`src/rtl/leaf_prefetch_scheduler.sv`:
```
// Burst prefetch scheduler for the leaf FIFOs of a merger tree: round-robin
// arbitration over leaves with enough free space, credit tracking, and pass completion.
module leaf_prefetch_scheduler #(
  parameter int NUM_LEAVES = 4,
  parameter int FIFO_DEPTH = 16,
  parameter int BURST      = 4,
  parameter int ADDR_WIDTH = 32,
  parameter int LEN_WIDTH  = 32,
  localparam int LEAF_W = $clog2(NUM_LEAVES),
  localparam int CRED_W = $clog2(FIFO_DEPTH) + 1,
  localparam int BLEN_W = $clog2(BURST) + 1
) (
  input  logic                             i_clk,
  input  logic                             i_rst,
  input  logic                             i_start,
  input  logic [NUM_LEAVES*ADDR_WIDTH-1:0] i_run_base,
  input  logic [NUM_LEAVES*LEN_WIDTH-1:0]  i_run_len,
  input  logic [NUM_LEAVES-1:0]            i_fifo_read,
  output logic                             o_req_valid,
  input  logic                             i_req_ready,
  output logic [ADDR_WIDTH-1:0]            o_req_addr,
  output logic [LEAF_W-1:0]                o_req_leaf,
  output logic [BLEN_W-1:0]                o_req_len,
  output logic                             o_busy,
  output logic                             o_done,
  output logic                             o_error
);

  typedef enum logic [2:0] {
    S_IDLE,
    S_LOAD,
    S_RUN,
    S_DRAIN,
    S_DONE
  } state_t;

  state_t state, state_next;

  logic [ADDR_WIDTH-1:0] addr   [NUM_LEAVES];
  logic [LEN_WIDTH-1:0]  remain [NUM_LEAVES];
  logic [CRED_W-1:0]     credit [NUM_LEAVES];
  logic [LEAF_W-1:0]     rr;

  logic [BLEN_W-1:0]     blen [NUM_LEAVES];
  logic [NUM_LEAVES-1:0] eligible;
  logic [NUM_LEAVES-1:0] remain_nz;
  logic [NUM_LEAVES-1:0] credit_full;
  logic [NUM_LEAVES-1:0] reserve;
  logic [LEAF_W-1:0]     cand;
  logic [LEAF_W-1:0]     win_idx;
  logic                  win_found;
  logic                  pending;
  logic                  can_load;
  logic                  active;

  assign pending  = o_req_valid && !i_req_ready;
  assign can_load = (state == S_RUN) && (!o_req_valid || i_req_ready) && win_found;
  assign active   = (state == S_RUN) || (state == S_DRAIN);
  assign o_busy   = (state == S_LOAD) || (state == S_RUN) || (state == S_DRAIN);
  assign o_done   = (state == S_DONE);

  always_comb begin
    for (int k = 0; k < NUM_LEAVES; k++) begin
      if (remain[k] < LEN_WIDTH'(BURST)) begin
        blen[k] = remain[k][BLEN_W-1:0];
      end else begin
        blen[k] = BLEN_W'(BURST);
      end
      remain_nz[k]   = (remain[k] != '0);
      credit_full[k] = (credit[k] == CRED_W'(FIFO_DEPTH));
      eligible[k]    = remain_nz[k] && (credit[k] >= CRED_W'(blen[k]));
    end
  end

  // First eligible leaf at or above the round-robin pointer, wrapping around.
  always_comb begin
    win_found = 1'b0;
    win_idx   = '0;
    cand      = '0;
    for (int i = 0; i < NUM_LEAVES; i++) begin
      cand = rr + LEAF_W'(i);
      if (!win_found && eligible[cand]) begin
        win_found = 1'b1;
        win_idx   = cand;
      end
    end
  end

  always_comb begin
    for (int k = 0; k < NUM_LEAVES; k++) begin
      reserve[k] = can_load && (win_idx == LEAF_W'(k));
    end
  end

  always_ff @(posedge i_clk or posedge i_rst) begin
    if (i_rst) begin
      state <= S_IDLE;
    end else begin
      state <= state_next;
    end
  end

  always_comb begin
    state_next = state;
    case (state)
      S_IDLE:  if (i_start) state_next = S_LOAD;
      S_LOAD:  state_next = S_RUN;
      S_RUN:   if (!(|remain_nz) && !pending) state_next = S_DRAIN;
      S_DRAIN: if (&credit_full) state_next = S_DONE;
      S_DONE:  state_next = S_IDLE;
      default: state_next = S_IDLE;
    endcase
  end

  // Reserve space at issue time; dequeue strobes return it, saturating at full depth.
  always_ff @(posedge i_clk or posedge i_rst) begin
    if (i_rst) begin
      for (int k = 0; k < NUM_LEAVES; k++) begin
        addr[k]   <= '0;
        remain[k] <= '0;
        credit[k] <= '0;
      end
      rr      <= '0;
      o_error <= 1'b0;
    end else if (state == S_LOAD) begin
      for (int k = 0; k < NUM_LEAVES; k++) begin
        addr[k]   <= i_run_base[k*ADDR_WIDTH +: ADDR_WIDTH];
        remain[k] <= i_run_len[k*LEN_WIDTH +: LEN_WIDTH];
        credit[k] <= CRED_W'(FIFO_DEPTH);
      end
      rr <= '0;
    end else if (active) begin
      for (int k = 0; k < NUM_LEAVES; k++) begin
        if (reserve[k]) begin
          addr[k]   <= addr[k] + ADDR_WIDTH'(blen[k]);
          remain[k] <= remain[k] - LEN_WIDTH'(blen[k]);
          credit[k] <= credit[k] - CRED_W'(blen[k]) + CRED_W'(i_fifo_read[k]);
        end else if (i_fifo_read[k]) begin
          if (credit_full[k]) begin
            o_error <= 1'b1;
          end else begin
            credit[k] <= credit[k] + CRED_W'(1);
          end
        end
      end
      if (can_load) begin
        rr <= win_idx + LEAF_W'(1);
      end
    end
  end

  // Request register holds its fields stable until the memory port accepts.
  always_ff @(posedge i_clk or posedge i_rst) begin
    if (i_rst) begin
      o_req_valid <= 1'b0;
      o_req_addr  <= '0;
      o_req_leaf  <= '0;
      o_req_len   <= '0;
    end else if (can_load) begin
      o_req_valid <= 1'b1;
      o_req_addr  <= addr[win_idx];
      o_req_leaf  <= win_idx;
      o_req_len   <= blen[win_idx];
    end else if (o_req_valid && i_req_ready) begin
      o_req_valid <= 1'b0;
    end
  end

endmodule

```
`config.mk`:
```
export PLATFORM = asap7
export DESIGN_NAME = leaf_prefetch_scheduler
export DESIGN_NICKNAME = d
export VERILOG_FILES = /design/src/rtl/leaf_prefetch_scheduler.sv
export SDC_FILE = /design/constraint.sdc
export NUM_CORES = 1
export LEC_CHECK = 0
export ABC_AREA = 1
export BUFFER_PORTS_ARGS = -buffer_cell BUFx2_ASAP7_75t_R
export CAP_MARGIN = 20
export CELL_PAD_IN_SITES_DETAIL_PLACEMENT = 1
export CELL_PAD_IN_SITES_GLOBAL_PLACEMENT = 2
export CORE_MARGIN = 1
export CORE_UTILIZATION = 40
export CORNER = WC
export CTS_CLUSTER_SIZE = 12
export DETAILED_ROUTE_END_ITERATION = 10
export PLACE_DENSITY = 0.83
export SKIP_LAST_GASP = 1
export SYNTH_ARGS = -nofsm -noshare
export SYNTH_HDL_FRONTEND = slang
export SYNTH_SLANG_ARGS = --single-unit
```
`constraint.sdc`:
```
# times in ps, capacitances in fF
create_clock -name i_clk -period 2500 [get_ports i_clk]
set_input_delay 375 -clock i_clk [delete_from_list [all_inputs] [get_ports i_clk]]
set_output_delay 375 -clock i_clk [all_outputs]
set_load 1 [all_outputs]
```
# Word-level counts from Yosys, hierarchy flattened
# Index checks and enable logic that the tools add are counted.
word_totals:
  ff_bits: 320
  ram_bits: 0
  memories: 0
  mem_bits_ro: 0
  latch_bits: 0
classes:
  muxes: 73
  n_eq_ne: 18
  n_shift: 0
  n_lt_le_gt_ge: 13
  reduce_logical: 57
  n_mul: 0
  n_bitwise: 2
  add_sub_neg: 24
  div: 0
op_table:
  columns: ["operator", "count"]
  rows:
  - ["$mux W128", 4]
  - ["$mux W32", 10]
  - ["$add A32 B3 Y32", 4]
  - ["$lt A32 B3 Y1 const B", 4]
  - ["$reduce_bool A32 Y1", 4]
  - ["$sub A32 B3 Y32", 4]
  - ["$bmux W32 S2", 1]
  - ["$mux W5", 12]
  - ["$mux W20", 2]
  - ["$mux W3", 9]
  - ["$mux W1", 22]
  - ["$add A5 B1 Y5", 4]
  - ["$add A5 B1 Y5 const B", 4]
  - ["$eq A5 B5 Y1 const B", 4]
  - ["$ge A5 B3 Y1", 4]
  - ["$sub A5 B3 Y5", 4]
  - ["$logic_and A1 B1 Y1", 16]
  - ["$reduce_and A3 Y1", 5]
  - ["$mux W2", 7]
  - ["$reduce_bool A2 Y1", 7]
  - ["$lt A2 B3 Y1 const B", 4]
  - ["$ne A3 B1 Y1 const B", 4]
  - ["$pmux W3 S4", 1]
  - ["$reduce_and A2 Y1", 6]
  - ["21 further kinds", 41]

# Longest topological paths before layout
# Gate-level depths: netlist (run 1).
logic_depth:
  depth_word: 28
  depth_mapped: 25
  ltp_nobuf: 25

# Worst setup path before layout (run 1)
# OpenSTA, ideal clock, no wires.
synth_timing:
  path_type: "register -> register"
  start: "reg remain[99] in the netlist's numbering"
  end: "reg addr[125] in the netlist's numbering"
  path_slack_ps: 1427.9
  path_buffers: 0
  path_stages_with_launch: 26
  arrival_time_ps: 1037.5
  setup_time_ps: 34.6
  path_cell_list: "DFFASRHQNx1 NAND2x1 INVx1 AND5x1 AND5x1 AND2x2 INVx1 FAx1 INVx1 FAx1 NAND2x1 NOR2x1 NAND2x1 NOR2x1 NAND2x1 NOR2x1 AND3x1 AND4x1 NAND2x1 NOR2x1 NAND2x1 OR3x1 NAND2x1 AND2x2 AO21x1 AO21x1"
synth_between:
  elab_chain_len: 20
  elab_cells_between_ends: 36
synth_lines:
  columns: ["element", "line", "source"]
  rows:
  - ["start, declared", "40", "logic [LEN_WIDTH-1:0] remain [NUM_LEAVES];"]
  - ["start signal, assigned by index", "128", "remain[k] <= i_run_len[k*LEN_WIDTH +: LEN_WIDTH];"]
  - ["start signal, assigned by index", "136", "remain[k] <= remain[k] - LEN_WIDTH'(blen[k]);"]
  - ["$lt A32 B3 Y1", "64", "if (remain[k] < LEN_WIDTH'(BURST)) begin"]
  - ["$mux W3", "64", null]
  - ["$ge A5 B3 Y1", "71", "eligible[k] = remain_nz[k] && (credit[k] >= CRED_W'(blen[k]));"]
  - ["$logic_and A1 B1 Y1", "71", null]
  - ["$bmux W1 S2", "82", "if (!win_found && eligible[cand]) begin"]
  - ["$mux W1 (implied by the code)", "82", null]
  - ["$mux W1", "82", null]
  - ["$logic_not A1 Y1", "82", null]
  - ["[4 not listed]", null, null]
  - ["$mux W1", "82", null]
  - ["$logic_not A1 Y1", "82", null]
  - ["$logic_and A1 B1 Y1", "82", null]
  - ["$mux W2 / $mux W1 (equally long branches)", "82", null]
  - ["$logic_not A2 Y1 / $logic_and A1 B1 Y1 (equally long branches)", "91, 57", null]
  - ["$logic_and A1 B1 Y1", "91", "reserve[k] = can_load && (win_idx == LEAF_W'(k));"]
  - ["$reduce_bool A2 Y1 (no source line)", null, null]
  - ["$reduce_and A2 Y1 (no source line)", null, null]
  - ["end signal, assigned by index", "127", "addr[k] <= i_run_base[k*ADDR_WIDTH +: ADDR_WIDTH];"]
  - ["end signal, assigned by index", "135", "addr[k] <= addr[k] + ADDR_WIDTH'(blen[k]);"]
  - ["end, declared", "39", "logic [ADDR_WIDTH-1:0] addr [NUM_LEAVES];"]
# Several ways; a longest one is shown, not always the timed one. The select of a mux whose other input is x is not followed.
# A chain may end at the register's enable or synchronous reset.

# Final worst setup path (run 1)
layout_timing:
  start: "reg remain[8] in the netlist's numbering"
  end: "reg remain[117] in the netlist's numbering"
layout_between:
  elab_chain_len: 20
  elab_cells_between_ends: 32
layout_lines:
  columns: ["element", "line"]
  rows:
  - ["$lt A32 B3 Y1", "64"]
  - ["$mux W3", "64"]
  - ["$ge A5 B3 Y1", "71"]
  - ["$logic_and A1 B1 Y1 *", "71"]
  - ["$bmux W1 S2", "82"]
  - ["$mux W1 (implied by the code)", "82"]
  - ["$mux W1", "82"]
  - ["$logic_not A1 Y1", "82"]
  - ["[4 not listed]", null]
  - ["$mux W1", "82"]
  - ["$logic_not A1 Y1", "82"]
  - ["$logic_and A1 B1 Y1", "82"]
  - ["$mux W2 / $mux W1 (equally long branches)", "82"]
  - ["$logic_not A2 Y1 / $logic_and A1 B1 Y1 (equally long branches)", "91, 57"]
  - ["$logic_and A1 B1 Y1 *", "91"]
  - ["$reduce_bool A2 Y1 (no source line) *", null]
  - ["$reduce_and A2 Y1 (no source line) *", null]
# Mark *: on every way between the ends. The rest lies on a longest branch, timed or not. The select of a mux whose other input is x is not followed.

==> run summary, run 1 <==
The routed layout has 29600 vias. The count of final hold-check violations is 0. The number of iterations in the first detailed-routing pass is 5. Leaving out fill and tap cells, the most frequent cells in the layout are NOR2x1_ASAP7_75t_R (420), AO21x1_ASAP7_75t_R (375), DFFASRHQNx1_ASAP7_75t_R (320), TIEHIx1_ASAP7_75t_R (320), BUFx2_ASAP7_75t_R (313). Of all nets on the critical path, the largest fanout is 55. The final cell count without fillers came out at 3788. The TritonCTS clock tree is done. The final worst-path setup slack came out at 1205 ps.

For this run, the top clock speed supported by timing is 772 MHz. The share of the clock period used by the worst path is 51.8%. The total wire length is 10.9 mm. For this run, the number of Yosys warnings is 1.

The combined global-route utilization of all metal layers is 12.0%. Timing analysis after detailed placement gives a worst setup slack of 1208 ps. The count of input and output buffers came out at 304. The worst setup path is launched from a flop. The biggest area contributor in the post-synthesis netlist is DFFASRHQNx1_ASAP7_75t_R. The synthesis-stage register bit count came out at 320.

The number of hold buffers added after CTS is 0. The number of setup buffers added after CTS is 0. Setup total negative slack on the finished layout was measured at 0 ps. Clock-pin slew was measured on the worst setup and hold paths at 19 ps. The worst setup path is of the reg2reg kind.

Setup violations remaining at the end of the flow were counted as 0. The detailed-routing wirelength on M2 is 4.31 mm. The number of max-capacitance violations reported came out at 0. The total power divided by cell area is 1730 mW/mm^2. Pin placement for this block handled 305 I/O pins. The leading cell type in the layout, fill and taps excluded is NOR2x1_ASAP7_75t_R.

The share of cells above drive strength 1 came out at 22.8%. The sequential-to-total area share from yosys stat is 32.1%. The type of destination of the critical path is a flop. The number of sinks on the clock net is 320. The total grt overflow came out at 0. The floorplan core area is 936 um^2. The worst pin sits at a relative slew slack of 5.64%. The distinct cell type count after synthesis came out at 40. The core utilization of the finished layout came out at 45.0%. The mean instance size in the synthesized netlist came out at 0.126 um^2.

In this run the cell area measured after placement is 412 um^2. The placed instance count is 3756. The quantity of gates resized following cts came out at 0. The library cell used as clock root buffer is BUFx8_ASAP7_75t_R.

Once the floorplan was initialized, standard cells occupied 40.3% of the core. The leakage power figure is 4510 nW. Setup repair after global routing left no endpoint under its margin. The clock latency reported for the late side of the worst-skew pair is 149 ps.

The floorplan row count is 113. The worst-margin pin slew is 302 ps. From left edge to right edge, the die measures 32.7 um.

The total inserted antenna cells is 0. The fill cell total of the finished layout is 6231. The number of vias per cell after detailed routing came out at 7.80. By area the synthesized netlist is led by DFFASRHQNx1_ASAP7_75t_R (32%), NOR2x1_ASAP7_75t_R (9.7%), AO21x1_ASAP7_75t_R (8.7%). Counting flops with an async set or reset pin after synthesis yields a share of 100%.

The final number of max-transition violations came out at 0. The post-detailed-route wirelength per cell came out at 2.88 um. The placed wire-length estimate after detailed placement came out at 8.05 mm. The peak ir drop on the vdd network is 1280 uV. The number of remaining DRC errors is 0.

The instance count of the mapped netlist came out at 2987. The wire length on M3 is 5.25 mm. The data required time of the critical path came out at 2634 ps. The detail route stage leaves a number of antenna-violating nets equal to 0. The share of Yosys cell area claimed by the top area cell type is 32.1%. The total standard cell area after synthesis is 377 um^2. The shortest clock period the worst path allows after layout came out at 1295 ps. The routed wire length on M4 is 999 um. The flow ran to the end, and the final reports show no timing, DRC or antenna violations. The final non-filler cell area came out at 422 um^2. The H-tree depth is 1. Buffers inserted during clock tree synthesis total 30. The maximum number of pins on one net before global-route repair is 80.

The worst hold slack is 88.8 ps. The largest buffer count on any clock path came out at 3. The number of nets in the finished design is 3788. The violation count after the first detailed-routing iteration came out at 647. At the end of routability-driven placement, the weighted congestion stood at 0.631. The most used flip-flop cell after synthesis is DFFASRHQNx1_ASAP7_75t_R. The first global-routing pass estimated 16.3 mm of wire. The data arrival time of the critical path came out at 1430 ps. Compared with the post-synthesis result, the final layout area differs by 11.7%.

The die area came out at 0.00107 mm^2. The clock skew is 17.5 ps. The floorplan die height came out at 32.7 um. The tightest min-delay check is of the reg2reg type. The number of global-route vias before repair came to 28000.

The power after layout came out at 0.731 mW.
[metal layers]
metal  share of wire, %  GRT usage, %
M7                    0             0
M6                    0             0
M5                  3.1          2.28
M4                  9.2          2.26
M3                   48          24.3
M2                   40          29.5
[flip-flops by register name (all words and copies together), names as in the netlist]
name / cells
remain: 128
o_req_len: 3
o_req_addr: 32
state: 3
o_req_leaf: 2
rr: 2
credit: 20
addr: 128
o_req_valid: 1
o_error: 1
[report_power, final]
part           switching [mW]  internal (mW)  total [mW]
combinational           0.261          0.164       0.428
sequential             0.0450          0.146       0.192
clock                  0.0471         0.0639       0.111
[worst paths after layout]
| path | from | to | slack (ps) | depth (start not counted) |
|---|---|---|---|---|
| max | remain[8]$_DFFE_PP0P_ | remain[117]$_DFFE_PP0P_ | 1205 | 21 |
| min | remain[19]$_DFFE_PP0P_ | remain[19]$_DFFE_PP0P_ | 89 | 1 |
| max reg2reg | remain[8]$_DFFE_PP0P_ | remain[117]$_DFFE_PP0P_ | 1205 | 21 |
| min reg2reg | remain[19]$_DFFE_PP0P_ | remain[19]$_DFFE_PP0P_ | 89 | 1 |
| max in group asynchronous | i_rst | addr[70]$_DFFE_PP0P_ | 1864 | 4 |
| min in group asynchronous | i_rst | remain[44]$_DFFE_PP0P_ | 258 | 2 |
[synthesized netlist by cell type, types with 8 or more instances]
library cell,count
AND2x2_ASAP7_75t_R,152
INVx2_ASAP7_75t_R,8
NAND2x2_ASAP7_75t_R,10
OR4x1_ASAP7_75t_R,9
AO21x1_ASAP7_75t_R,375
AOI221x1_ASAP7_75t_R,52
NAND3x1_ASAP7_75t_R,34
XNOR2x2_ASAP7_75t_R,30
OAI21x1_ASAP7_75t_R,143
INVx1_ASAP7_75t_R,285
AOI21x1_ASAP7_75t_R,102
OA22x2_ASAP7_75t_R,9
NOR2x1_ASAP7_75t_R,420
AO32x1_ASAP7_75t_R,13
AND3x1_ASAP7_75t_R,198
BUFx3_ASAP7_75t_R,18
AND4x1_ASAP7_75t_R,31
OR3x1_ASAP7_75t_R,43
FAx1_ASAP7_75t_R,19
XOR2x2_ASAP7_75t_R,132
AO21x2_ASAP7_75t_R,12
NAND2x1_ASAP7_75t_R,263
BUFx2_ASAP7_75t_R,140
DFFASRHQNx1_ASAP7_75t_R,320
OAI22x1_ASAP7_75t_R,35
OR5x1_ASAP7_75t_R,8
AND5x1_ASAP7_75t_R,22
OA21x2_ASAP7_75t_R,68
[critical path: stages, from the launching register on]
cell and delay, ps:
DFFASRHQNx1_ASAP7_75t_R 119, NAND2x1_ASAP7_75t_R 45, NOR2x1_ASAP7_75t_R 33, NAND2x1_ASAP7_75t_R 39
NOR2x1_ASAP7_75t_R 26, NAND2x1_ASAP7_75t_R 77, NOR2x1_ASAP7_75t_R 62, XOR2x2_ASAP7_75t_R 63
OAI21x1_ASAP7_75t_R 20, AOI21x1_ASAP7_75t_R 32, NOR2x1_ASAP7_75t_R 49, NAND2x1_ASAP7_75t_R 33
OAI21x1_ASAP7_75t_R 24, INVx1_ASAP7_75t_R 24, OAI21x1_ASAP7_75t_R 47, AOI21x1_ASAP7_75t_R 73
AOI21x1_ASAP7_75t_R 27, BUFx3_ASAP7_75t_R 89, INVx4_ASAP7_75t_R 121, BUFx2_ASAP7_75t_R 164
NOR2x1_ASAP7_75t_R 52, AO21x1_ASAP7_75t_R 43
[layout make-up]
cell class              instances  area (um^2)  share of cell area, %
tie cells                     320         14.0                   3.32
clock inverters                 1       0.0729                 0.0173
multi-input cells            2206          230                   54.6
repair buffers                333         25.0                   5.93
clock buffers                  31         9.51                   2.26
well taps                     283         8.25                   1.96
flip-flops and latches        320          121                   28.8
inverters                     294         13.2                   3.12
[cell families (layout without fill, tap and decap cells)]
logic type / count (synthesis) / in the layout / synth area share [%]
simple gates: 1201 / 1201 / 29.2
compound gates: 824 / 824 / 23.9
buf+inv: 460 / 659 / 6.86
flops: 320 / 320 / 32.1
xor+xnor: 162 / 162 / 6.88
fa+ha+maj: 19 / 19 / 1.03
other cells: 1 / 320 / 0.0116
Note: power is estimated with default switching activity, not from simulation.
==> inputs of run 2 (changes only) <==
Settings changed: ABC_AREA 1 to 0, PLACE_DENSITY 0.83 to 0.82.
Clock period 2500 ps to 1330 ps, I/O delays scaled along.
==> run 2 against run 1 <==
Compared with the run above:
- setup slack lost 1200 ps
- synthesized cell count shrank 22%
- clock-buffer cell count is the same
- die area shrank 14%
- sequential share of layout area grew 4.5 points
- non-clock buffer count grew 4
- clock power grew 85%
- combinational power grew 66%
- first-iteration DRC count shrank 1.5%
- register-to-register slack lost 1200 ps
- wire length shrank 15%
- largest power group unchanged
==> run summary, run 2 <==
The run finished with clean final reports. The setup TNS after final layout came out at 0 ps. For the pin with the worst max-slew slack, the measured transition is 281 ps. Clock tree synthesis inserted a total of 30 buffers. Counting instances in the post-synthesis netlist gives the leading cell types as DFFASRHQNx1_ASAP7_75t_R (320), AO21x1_ASAP7_75t_R (247), AND2x2_ASAP7_75t_R (235), BUFx2_ASAP7_75t_R (174), INVx1_ASAP7_75t_R (166). The post-detailed-route wirelength per cell came out at 3.00 um.

The detail route stage leaves a number of antenna-violating nets equal to 0. The top-level port count came out at 305. The worst setup path is captured at a flop. The number of hold buffers added after CTS was 0. In this run the worst path has a maximum fanout of 10. The number of vias per cell after detailed routing came out at 8.13.

Summed over all nets, wire length on M3 after detailed routing comes to 4.64 mm. The final number of max-transition violations is 0. The placed wire-length estimate after detailed placement came out at 6.84 mm. In this run the post-CTS setup repair buffer count came out at 0. The quantity of gates resized following cts came out at 0. The total wire length is 9.27 mm. STA classifies the critical path startpoint as a flop. Of all cell types, the one taking the most synthesized area is DFFASRHQNx1_ASAP7_75t_R. The mean instance size in the synthesized netlist is 0.139 um^2. The worst hold slack came out at 85.0 ps. In the routed design, unresolved DRC markers number 0. The wire length of the first global-routing pass is 13.9 mm. The placed instance count came out at 3056. TritonCTS built the clock tree. Entering global routing, the biggest net connects 94 pins. The final cell count without fillers came out at 3088. The count of final hold-check violations was 0. The die area came out at 924 um^2. The share of the clock period used by the worst path came out at 95.9%.

After global routing the overflow that remains totals 0. The largest registers in the layout are addr x128, remain x128, o_req_addr x32. The routed wire length on M4 came out at 835 um.

The xor and xnor fraction of the mapped netlist area is 8.00%. In the post-synthesis netlist, the cell with the most instances is DFFASRHQNx1_ASAP7_75t_R. The violation count after the first detailed-routing iteration came out at 637.

The total power divided by cell area came out at 3840 mW/mm^2. After synthesis the cells add up to 323 um^2. In this run the tool buffered the top-level ports with 304 buffer cells. The shortest clock period the worst path allows after layout is 1275 ps.

Summed over its instances, the top area cell type makes up 37.6% of the synthesized netlist area. The peak ir drop on the vdd network came out at 1820 uV. The combined global-route utilization of all metal layers is 11.7%.

The tree is rooted in a BUFx8_ASAP7_75t_R. The number of iterations in the first detailed-routing pass is 4. In the final routing, the length of wire on M2 measures 3.50 mm.

Setup repair after global routing left no endpoint under its margin. The share of the Yosys chip area taken by registers is 37.6%. The worst-case reg-to-reg path depth is 18. The worst hold path stage count is 2. The type of the worst setup path is reg2reg. The clock skew came out at 19.3 ps. The number of global-route vias before repair came out at 23400. The leakage power figure is 3670 nW. The largest buffer count on any clock path is 3. The relative slew slack came out at 12.1%. The data required time of the critical path is 1433 ps. The largest family of logic cells by synthesized area is simple AND/OR/NAND/NOR gates. The count of endpoints failing setup in the final report is 0. The library cells used most frequently in the layout, excluding fill and tap cells, are DFFASRHQNx1_ASAP7_75t_R (320), TIEHIx1_ASAP7_75t_R (320), BUFx2_ASAP7_75t_R (320). The post-route netlist has 35.3% of its cells at a drive strength greater than 1. In the synthesized netlist the dominant register cell turns out to be DFFASRHQNx1_ASAP7_75t_R. The number of vias in the routed layout came out at 25100.

The Yosys warning count is 1. The number of max-capacitance violations reported is 0. From left edge to right edge, the die measures 30.4 um. The share of synthesized cell area in full adder, half adder and majority cells came out at 1.28%. The tightest min-delay check is of the in2reg type. From synthesis to final layout, the design area changed by 13.1%. In this run the standard cell core region covers 796 um^2. STA puts the critical path data arrival time at 1378 ps. The compound-cell area share of the yosys netlist is 22.0%. The instance count of the mapped netlist is 2327. The floorplan die height is 30.4 um. The synthesis-stage register bit count came out at 320. Fill cells in the final layout number 5163. At the end of the flow, the number of nets in the layout was 3110. The share of flip-flops with an asynchronous set or reset after synthesis is 100%. The floorplan row count came out at 104. After Yosys synthesis, and, or, nand and nor cells account for 24.4% of the synthesized area. The total inserted antenna cells is 0. The initial core utilization came out at 40.5%. The post-CTS clock slew at the launch and capture registers of the worst setup and hold paths came out at 18 ps. Timing would allow up to 784 MHz.

The clock latency reported for the late side of the worst-skew pair came out at 148 ps. The number of sinks on the clock net came out at 320. Sorting the synthesized cells by area gives the leading types as DFFASRHQNx1_ASAP7_75t_R (38%), AO21x1_ASAP7_75t_R (6.7%), AND2x2_ASAP7_75t_R (6.4%).

The distinct cell type count after synthesis came out at 46. The final RePlAce weighted congestion is 0.586. In this run the number of H-tree levels came out at 1.
==> run 2: cell types whose count changed after synthesis, sizes merged, moves of 56 or more <==
cell	change
NAND2	-216
OA211	+56
NOR2	-387
OR3	+62
XOR2	-61
AO21	-140
AND2	+84
XNOR2	+60
OAI21	-113
INV	-127
==> run 2: logic make-up (layout without fill, tap and decap cells) <==
logic type,after synthesis,after routing
flops,320,320
buf+inv,355,536
other cells,1,320
fa+ha+maj,21,21
simple gates,844,844
compound gates,625,625
xor+xnor,161,161
==> run 2: layout make-up <==
type                       count  area (um^2)  area share [%]
clock buffer                  31         9.51            2.60
clock inverter                 1       0.0729          0.0200
inverter                     167         7.39            2.03
multi-input combinational   1651          180            49.3
sequential                   320          121            33.2
tap                          261         7.61            2.09
tie                          320         14.0            3.83
timing repair buffer         337         25.2            6.90
==> run 2: final timing paths <==
path                                     startpoint                       end  slack (ps)
setup / recovery             remain[80]$_DFFE_PP0P_      addr[91]$_DFFE_PP0P_          55
hold / removal                        i_run_len[31]   remain[127]$_DFFE_PP0P_          85
setup reg to reg             remain[80]$_DFFE_PP0P_      addr[91]$_DFFE_PP0P_          55
hold reg to reg            o_req_len[1]$_DFFE_PP0P_  o_req_len[1]$_DFFE_PP0P_          86
max in group asynchronous                     i_rst    remain[27]$_DFFE_PP0P_        1018
min in group asynchronous                     i_rst     addr[127]$_DFFE_PP0P_          93
==> run 2: where the power goes <==
group | leakage [nW] | internal, mW | switching, mW
sequential | 784 | 0.363 | 0.122
combinational | 2680 | 0.352 | 0.357
clock | 209 | 0.120 | 0.0853
==> run 2: routing by layer <==
layer	vias up	share of wire, %	global-route usage, %
M3	1474	50	24.7
M4	220	9.0	2.61
M6	0	0	0
M5	0	3.2	2.26
M1	8936	-	-
M7	-	0	0
M2	14500	38	27.4
==> run 2: metrics by stage <==
| stage | setup WS [ps] | instance area, um^2 | utilization, % | total power, mW |
|---|---|---|---|---|
| 6_report | 54.5 | 365 | 45.8 | 1.40 |
| 5_1_grt | 22.8 | 365 | 45.8 | 1.45 |
| 4_1_cts | 62.6 | 365 | 45.8 | 1.40 |
| 3_5_place_dp | 74.8 | 355 | 44.6 | 1.20 |
| 3_3_place_gp | 90.7 | 355 | 44.6 | 1.18 |
| 2_1_floorplan | 128 | 337 | - | 1.09 |
==> run 2: worst max-delay path: stages (launching register included) <==
cell and delay, ps:
DFFASRHQNx1_ASAP7_75t_R 102, AND3x1_ASAP7_75t_R 76, AND5x2_ASAP7_75t_R 79, NAND3x1_ASAP7_75t_R 30, INVx2_ASAP7_75t_R 39, NAND2x1_ASAP7_75t_R 40, FAx1_ASAP7_75t_R 44, INVx1_ASAP7_75t_R 31
FAx1_ASAP7_75t_R 78, INVx1_ASAP7_75t_R 43, OR5x1_ASAP7_75t_R 94, OR5x1_ASAP7_75t_R 98, OR5x1_ASAP7_75t_R 89, OR3x1_ASAP7_75t_R 62, OR4x1_ASAP7_75t_R 99, OR4x1_ASAP7_75t_R 79
OR4x1_ASAP7_75t_R 65, XOR2x2_ASAP7_75t_R 53, AO21x1_ASAP7_75t_R 27
==> inputs of run 3 (changes only) <==
Settings changed: CORE_UTILIZATION 40 to 39, CTS_BUF_LIST set to BUFx16f_ASAP7_75t_R, PLACE_DENSITY 0.82 to 0.8.
==> run 3 against run 2 <==
Compared with the run above:
- the run now ends with max-slew violations unresolved
- power is 0.71% higher
- critical endpoint is now addr[95]$_DFFE_PP0P_
- global-route usage is 0.14 points lower
- non-clock buffer count is 2 lower
==> run summary, run 3 (synthesis results as in run 2) <==
The path with the worst hold slack has its endpoint at addr[11]$_DFFE_PP0P_. The initial core utilization came out at 39.2%. The critical path goes through AND3x1 -> AND5x2 -> NAND3x1 -> INVx2 -> NAND2x1 -> FAx1 -> INVx1 -> FAx1 -> INVx1 -> OR5x1 -> OR5x1 -> OR5x1 -> OR3x1 -> OR4x1 -> OR4x1 -> OR4x1 -> XOR2x2 -> AO21x1. The total grt overflow is 0.

The critical path in this run is classified as reg2reg. Relative to the synthesized area, the layout overhead comes to 13.3%. The largest buffer count on any clock path came out at 3.

After clock tree synthesis, the clock-pin slew on the worst setup and hold paths is 17 ps. 0 antenna diodes ended up in the layout. In this run the critical register-to-register path is launched from remain[80]$_DFFE_PP0P_. Summed over all nets, the switching power comes to 0.569 mW.

The top-level port count is 305. The number of max-capacitance violations reported is 0. The clock latency reported for the late side of the worst-skew pair is 114 ps. Based on the critical path, the design can be clocked at up to 784 MHz.

The H-tree depth came out at 1. The share of the clock period used by the worst path is 95.9%. The number of vias in the routed layout came out at 25300.

The fraction of power consumed by combinational cells is 50.4%. The checks that failed: max-slew violations. Internal power comes to 0.839 mW.

The routed design could run at a clock period as short as 1276 ps. The stage delay of the slowest cell on the critical path came out at 100 ps. The sum of buffers and inverters on the critical path is 3.

The kind of cell with the highest combined delay along the critical path is simple AND/OR/NAND/NOR gates. The startpoint class of the critical path is a flop. The startpoint of the most critical hold path is addr[11]$_DFFE_PP0P_. The post-detailed-route wirelength per cell came out at 3.04 um. In this run the vertical extent of the chip is 30.8 um. The M4 track demand over resource in global routing is 2.83%. TritonCTS built the clock tree. The worst min-delay path class is reg2reg. The combined global-route utilization of all metal layers is 11.6%. The routed design has 9.39 mm of wire. The number of nets still failing antenna checks after routing is 0.

The wire length of the first global-routing pass is 13.8 mm. The setup TNS after final layout is 0 ps. The number of iterations in the first detailed-routing pass is 4. The leakage power figure is 3680 nW. The power share of the sequential group is 34.5%.

The placed instance count is 3059. The maximum fanout along the worst path came out at 10. The post-placement cell area came out at 356 um^2.

The floorplan core area is 822 um^2. The M2 layer usage reported by global route is 26.8%. The power after layout is 1.41 mW.

In this run the tool buffered the top-level ports with 304 buffer cells. For this run, design rule violations remaining after detail routing come to 0. The fill cell total of the finished layout is 5244. The share of cells above drive strength 1 came out at 35.3%. The final RePlAce weighted congestion came out at 0.591. The width of the die is 30.8 um.

The final layout contains 3108 nets. The flow ran to the end, but the final reports show violations. The top cell types in the final layout, fill and taps aside, are DFFASRHQNx1_ASAP7_75t_R (320), TIEHIx1_ASAP7_75t_R (320), BUFx2_ASAP7_75t_R (317).

The floorplan row count is 106. The relative slew slack came out at -3.51%. Hold repair after CTS inserted 0 buffers. The internal reg-to-reg setup slack came out at 54 ps.

The worst hold path stage count is 1. The layer flagged by global routing as most heavily used is M2. The final number of max-transition violations is 20. The number of clock buffers added by TritonCTS is 30. The count of final hold-check violations came to 0. The count of endpoints failing setup in the final report is 0. The capture point of the worst reg-to-reg path is addr[95]$_DFFE_PP0P_.

The peak ir drop on the vdd network is 2440 uV. The final cell count without fillers is 3091. The data arrival time of the critical path came out at 1349 ps. The worst-case reg-to-reg path depth came out at 18. The total power divided by cell area is 3860 mW/mm^2. The worst-margin pin slew came out at 331 ps. Once layout is done, the placed cells without fillers occupy 366 um^2. The die covers 946 um^2. The largest registers in the layout are addr x128, remain x128, o_req_addr x32. The buffers inserted during post-CTS setup optimization is 0.

The violation count after the first detailed-routing iteration is 650. Net switching is 40.3% of the power. The quantity of gates resized following cts is 0. The worst setup path is captured at a flop. For the worst setup path, the data required time is 1404 ps. The slowest stage of the critical path belongs to the cell OR4x1_ASAP7_75t_R. The M3 routing resource usage after global routing is 24.5%. The number of global-route vias before repair came out at 23300. The portion of total power attributed to the clock network is 15.0%. Setup repair after global routing left no endpoint under its margin. Dividing the detail-routed via count by the number of cells gives 8.20. The library cell used as clock root buffer is BUFx16f_ASAP7_75t_R. The number of sinks on the clock net is 320. The placed wire-length estimate after detailed placement came out at 6.85 mm. The clock skew came out at 14.2 ps.

The maximum number of pins on one net before global-route repair came out at 92.
## run 3: cell type report
| cell class | instances | area, um^2 | area share (%) |
|---|---|---|---|
| clock buffers | 31 | 9.94 | 2.72 |
| well taps | 266 | 7.76 | 2.12 |
| multi-input cells | 1651 | 180 | 49.2 |
| tie cells | 320 | 14.0 | 3.83 |
| clock inverters | 1 | 0.0729 | 0.0199 |
| repair buffers | 335 | 25.2 | 6.88 |
| flip-flops and latches | 320 | 121 | 33.2 |
| inverters | 167 | 7.39 | 2.02 |
## run 3: how the worst max path moves through the flow
stage,slack [ps],cells after the start,from,endpoint
finish,54,18,remain[80]$_DFFE_PP0P_,addr[95]$_DFFE_PP0P_
global route,8,18,remain[80]$_DFFE_PP0P_,addr[91]$_DFFE_PP0P_
CTS,52,18,remain[80]$_DFFE_PP0P_,addr[95]$_DFFE_PP0P_
detailed placement,62,18,remain[80]$_DFFE_PP0P_,addr[91]$_DFFE_PP0P_
global placement,88,18,remain[80]$_DFFE_PP0P_,addr[91]$_DFFE_PP0P_
floorplan,128,21,remain[116]$_DFFE_PP0P_,addr[127]$_DFFE_PP0P_
## run 3: stage by stage
stage / util, % / setup WS [ps] / hold slack, ps
after floorplan: - / 128 / 80.7
after global placement: 43.2 / 87.8 / 88.2
after detailed placement: 43.2 / 62.3 / 88.6
after CTS: 44.5 / 52.1 / 88.6
after global routing: 44.5 / 8.33 / 92.6
final: 44.5 / 54.3 / 88.2
## run 3: power groups by stage
stage | Clock (mW) | Sequential, mW | Combinational, mW
3_3_place_gp | 0 | 0.486 | 0.701
4_1_cts | 0.214 | 0.486 | 0.710
3_5_place_dp | 0 | 0.489 | 0.709
2_1_floorplan | 0 | 0.457 | 0.632
6_report | 0.212 | 0.488 | 0.712
5_1_grt | 0.222 | 0.496 | 0.742
## run 3: layer usage
layer | share of wire [%] | vias to the layer above | routed length [um]
M1 | - | 8932 | -
M2 | 38 | 14700 | 3530
M3 | 50 | 1499 | 4700
M4 | 9.1 | 260 | 857
M5 | 3.2 | 0 | 302
M6 | 0 | 0 | 0
M7 | 0 | - | 0
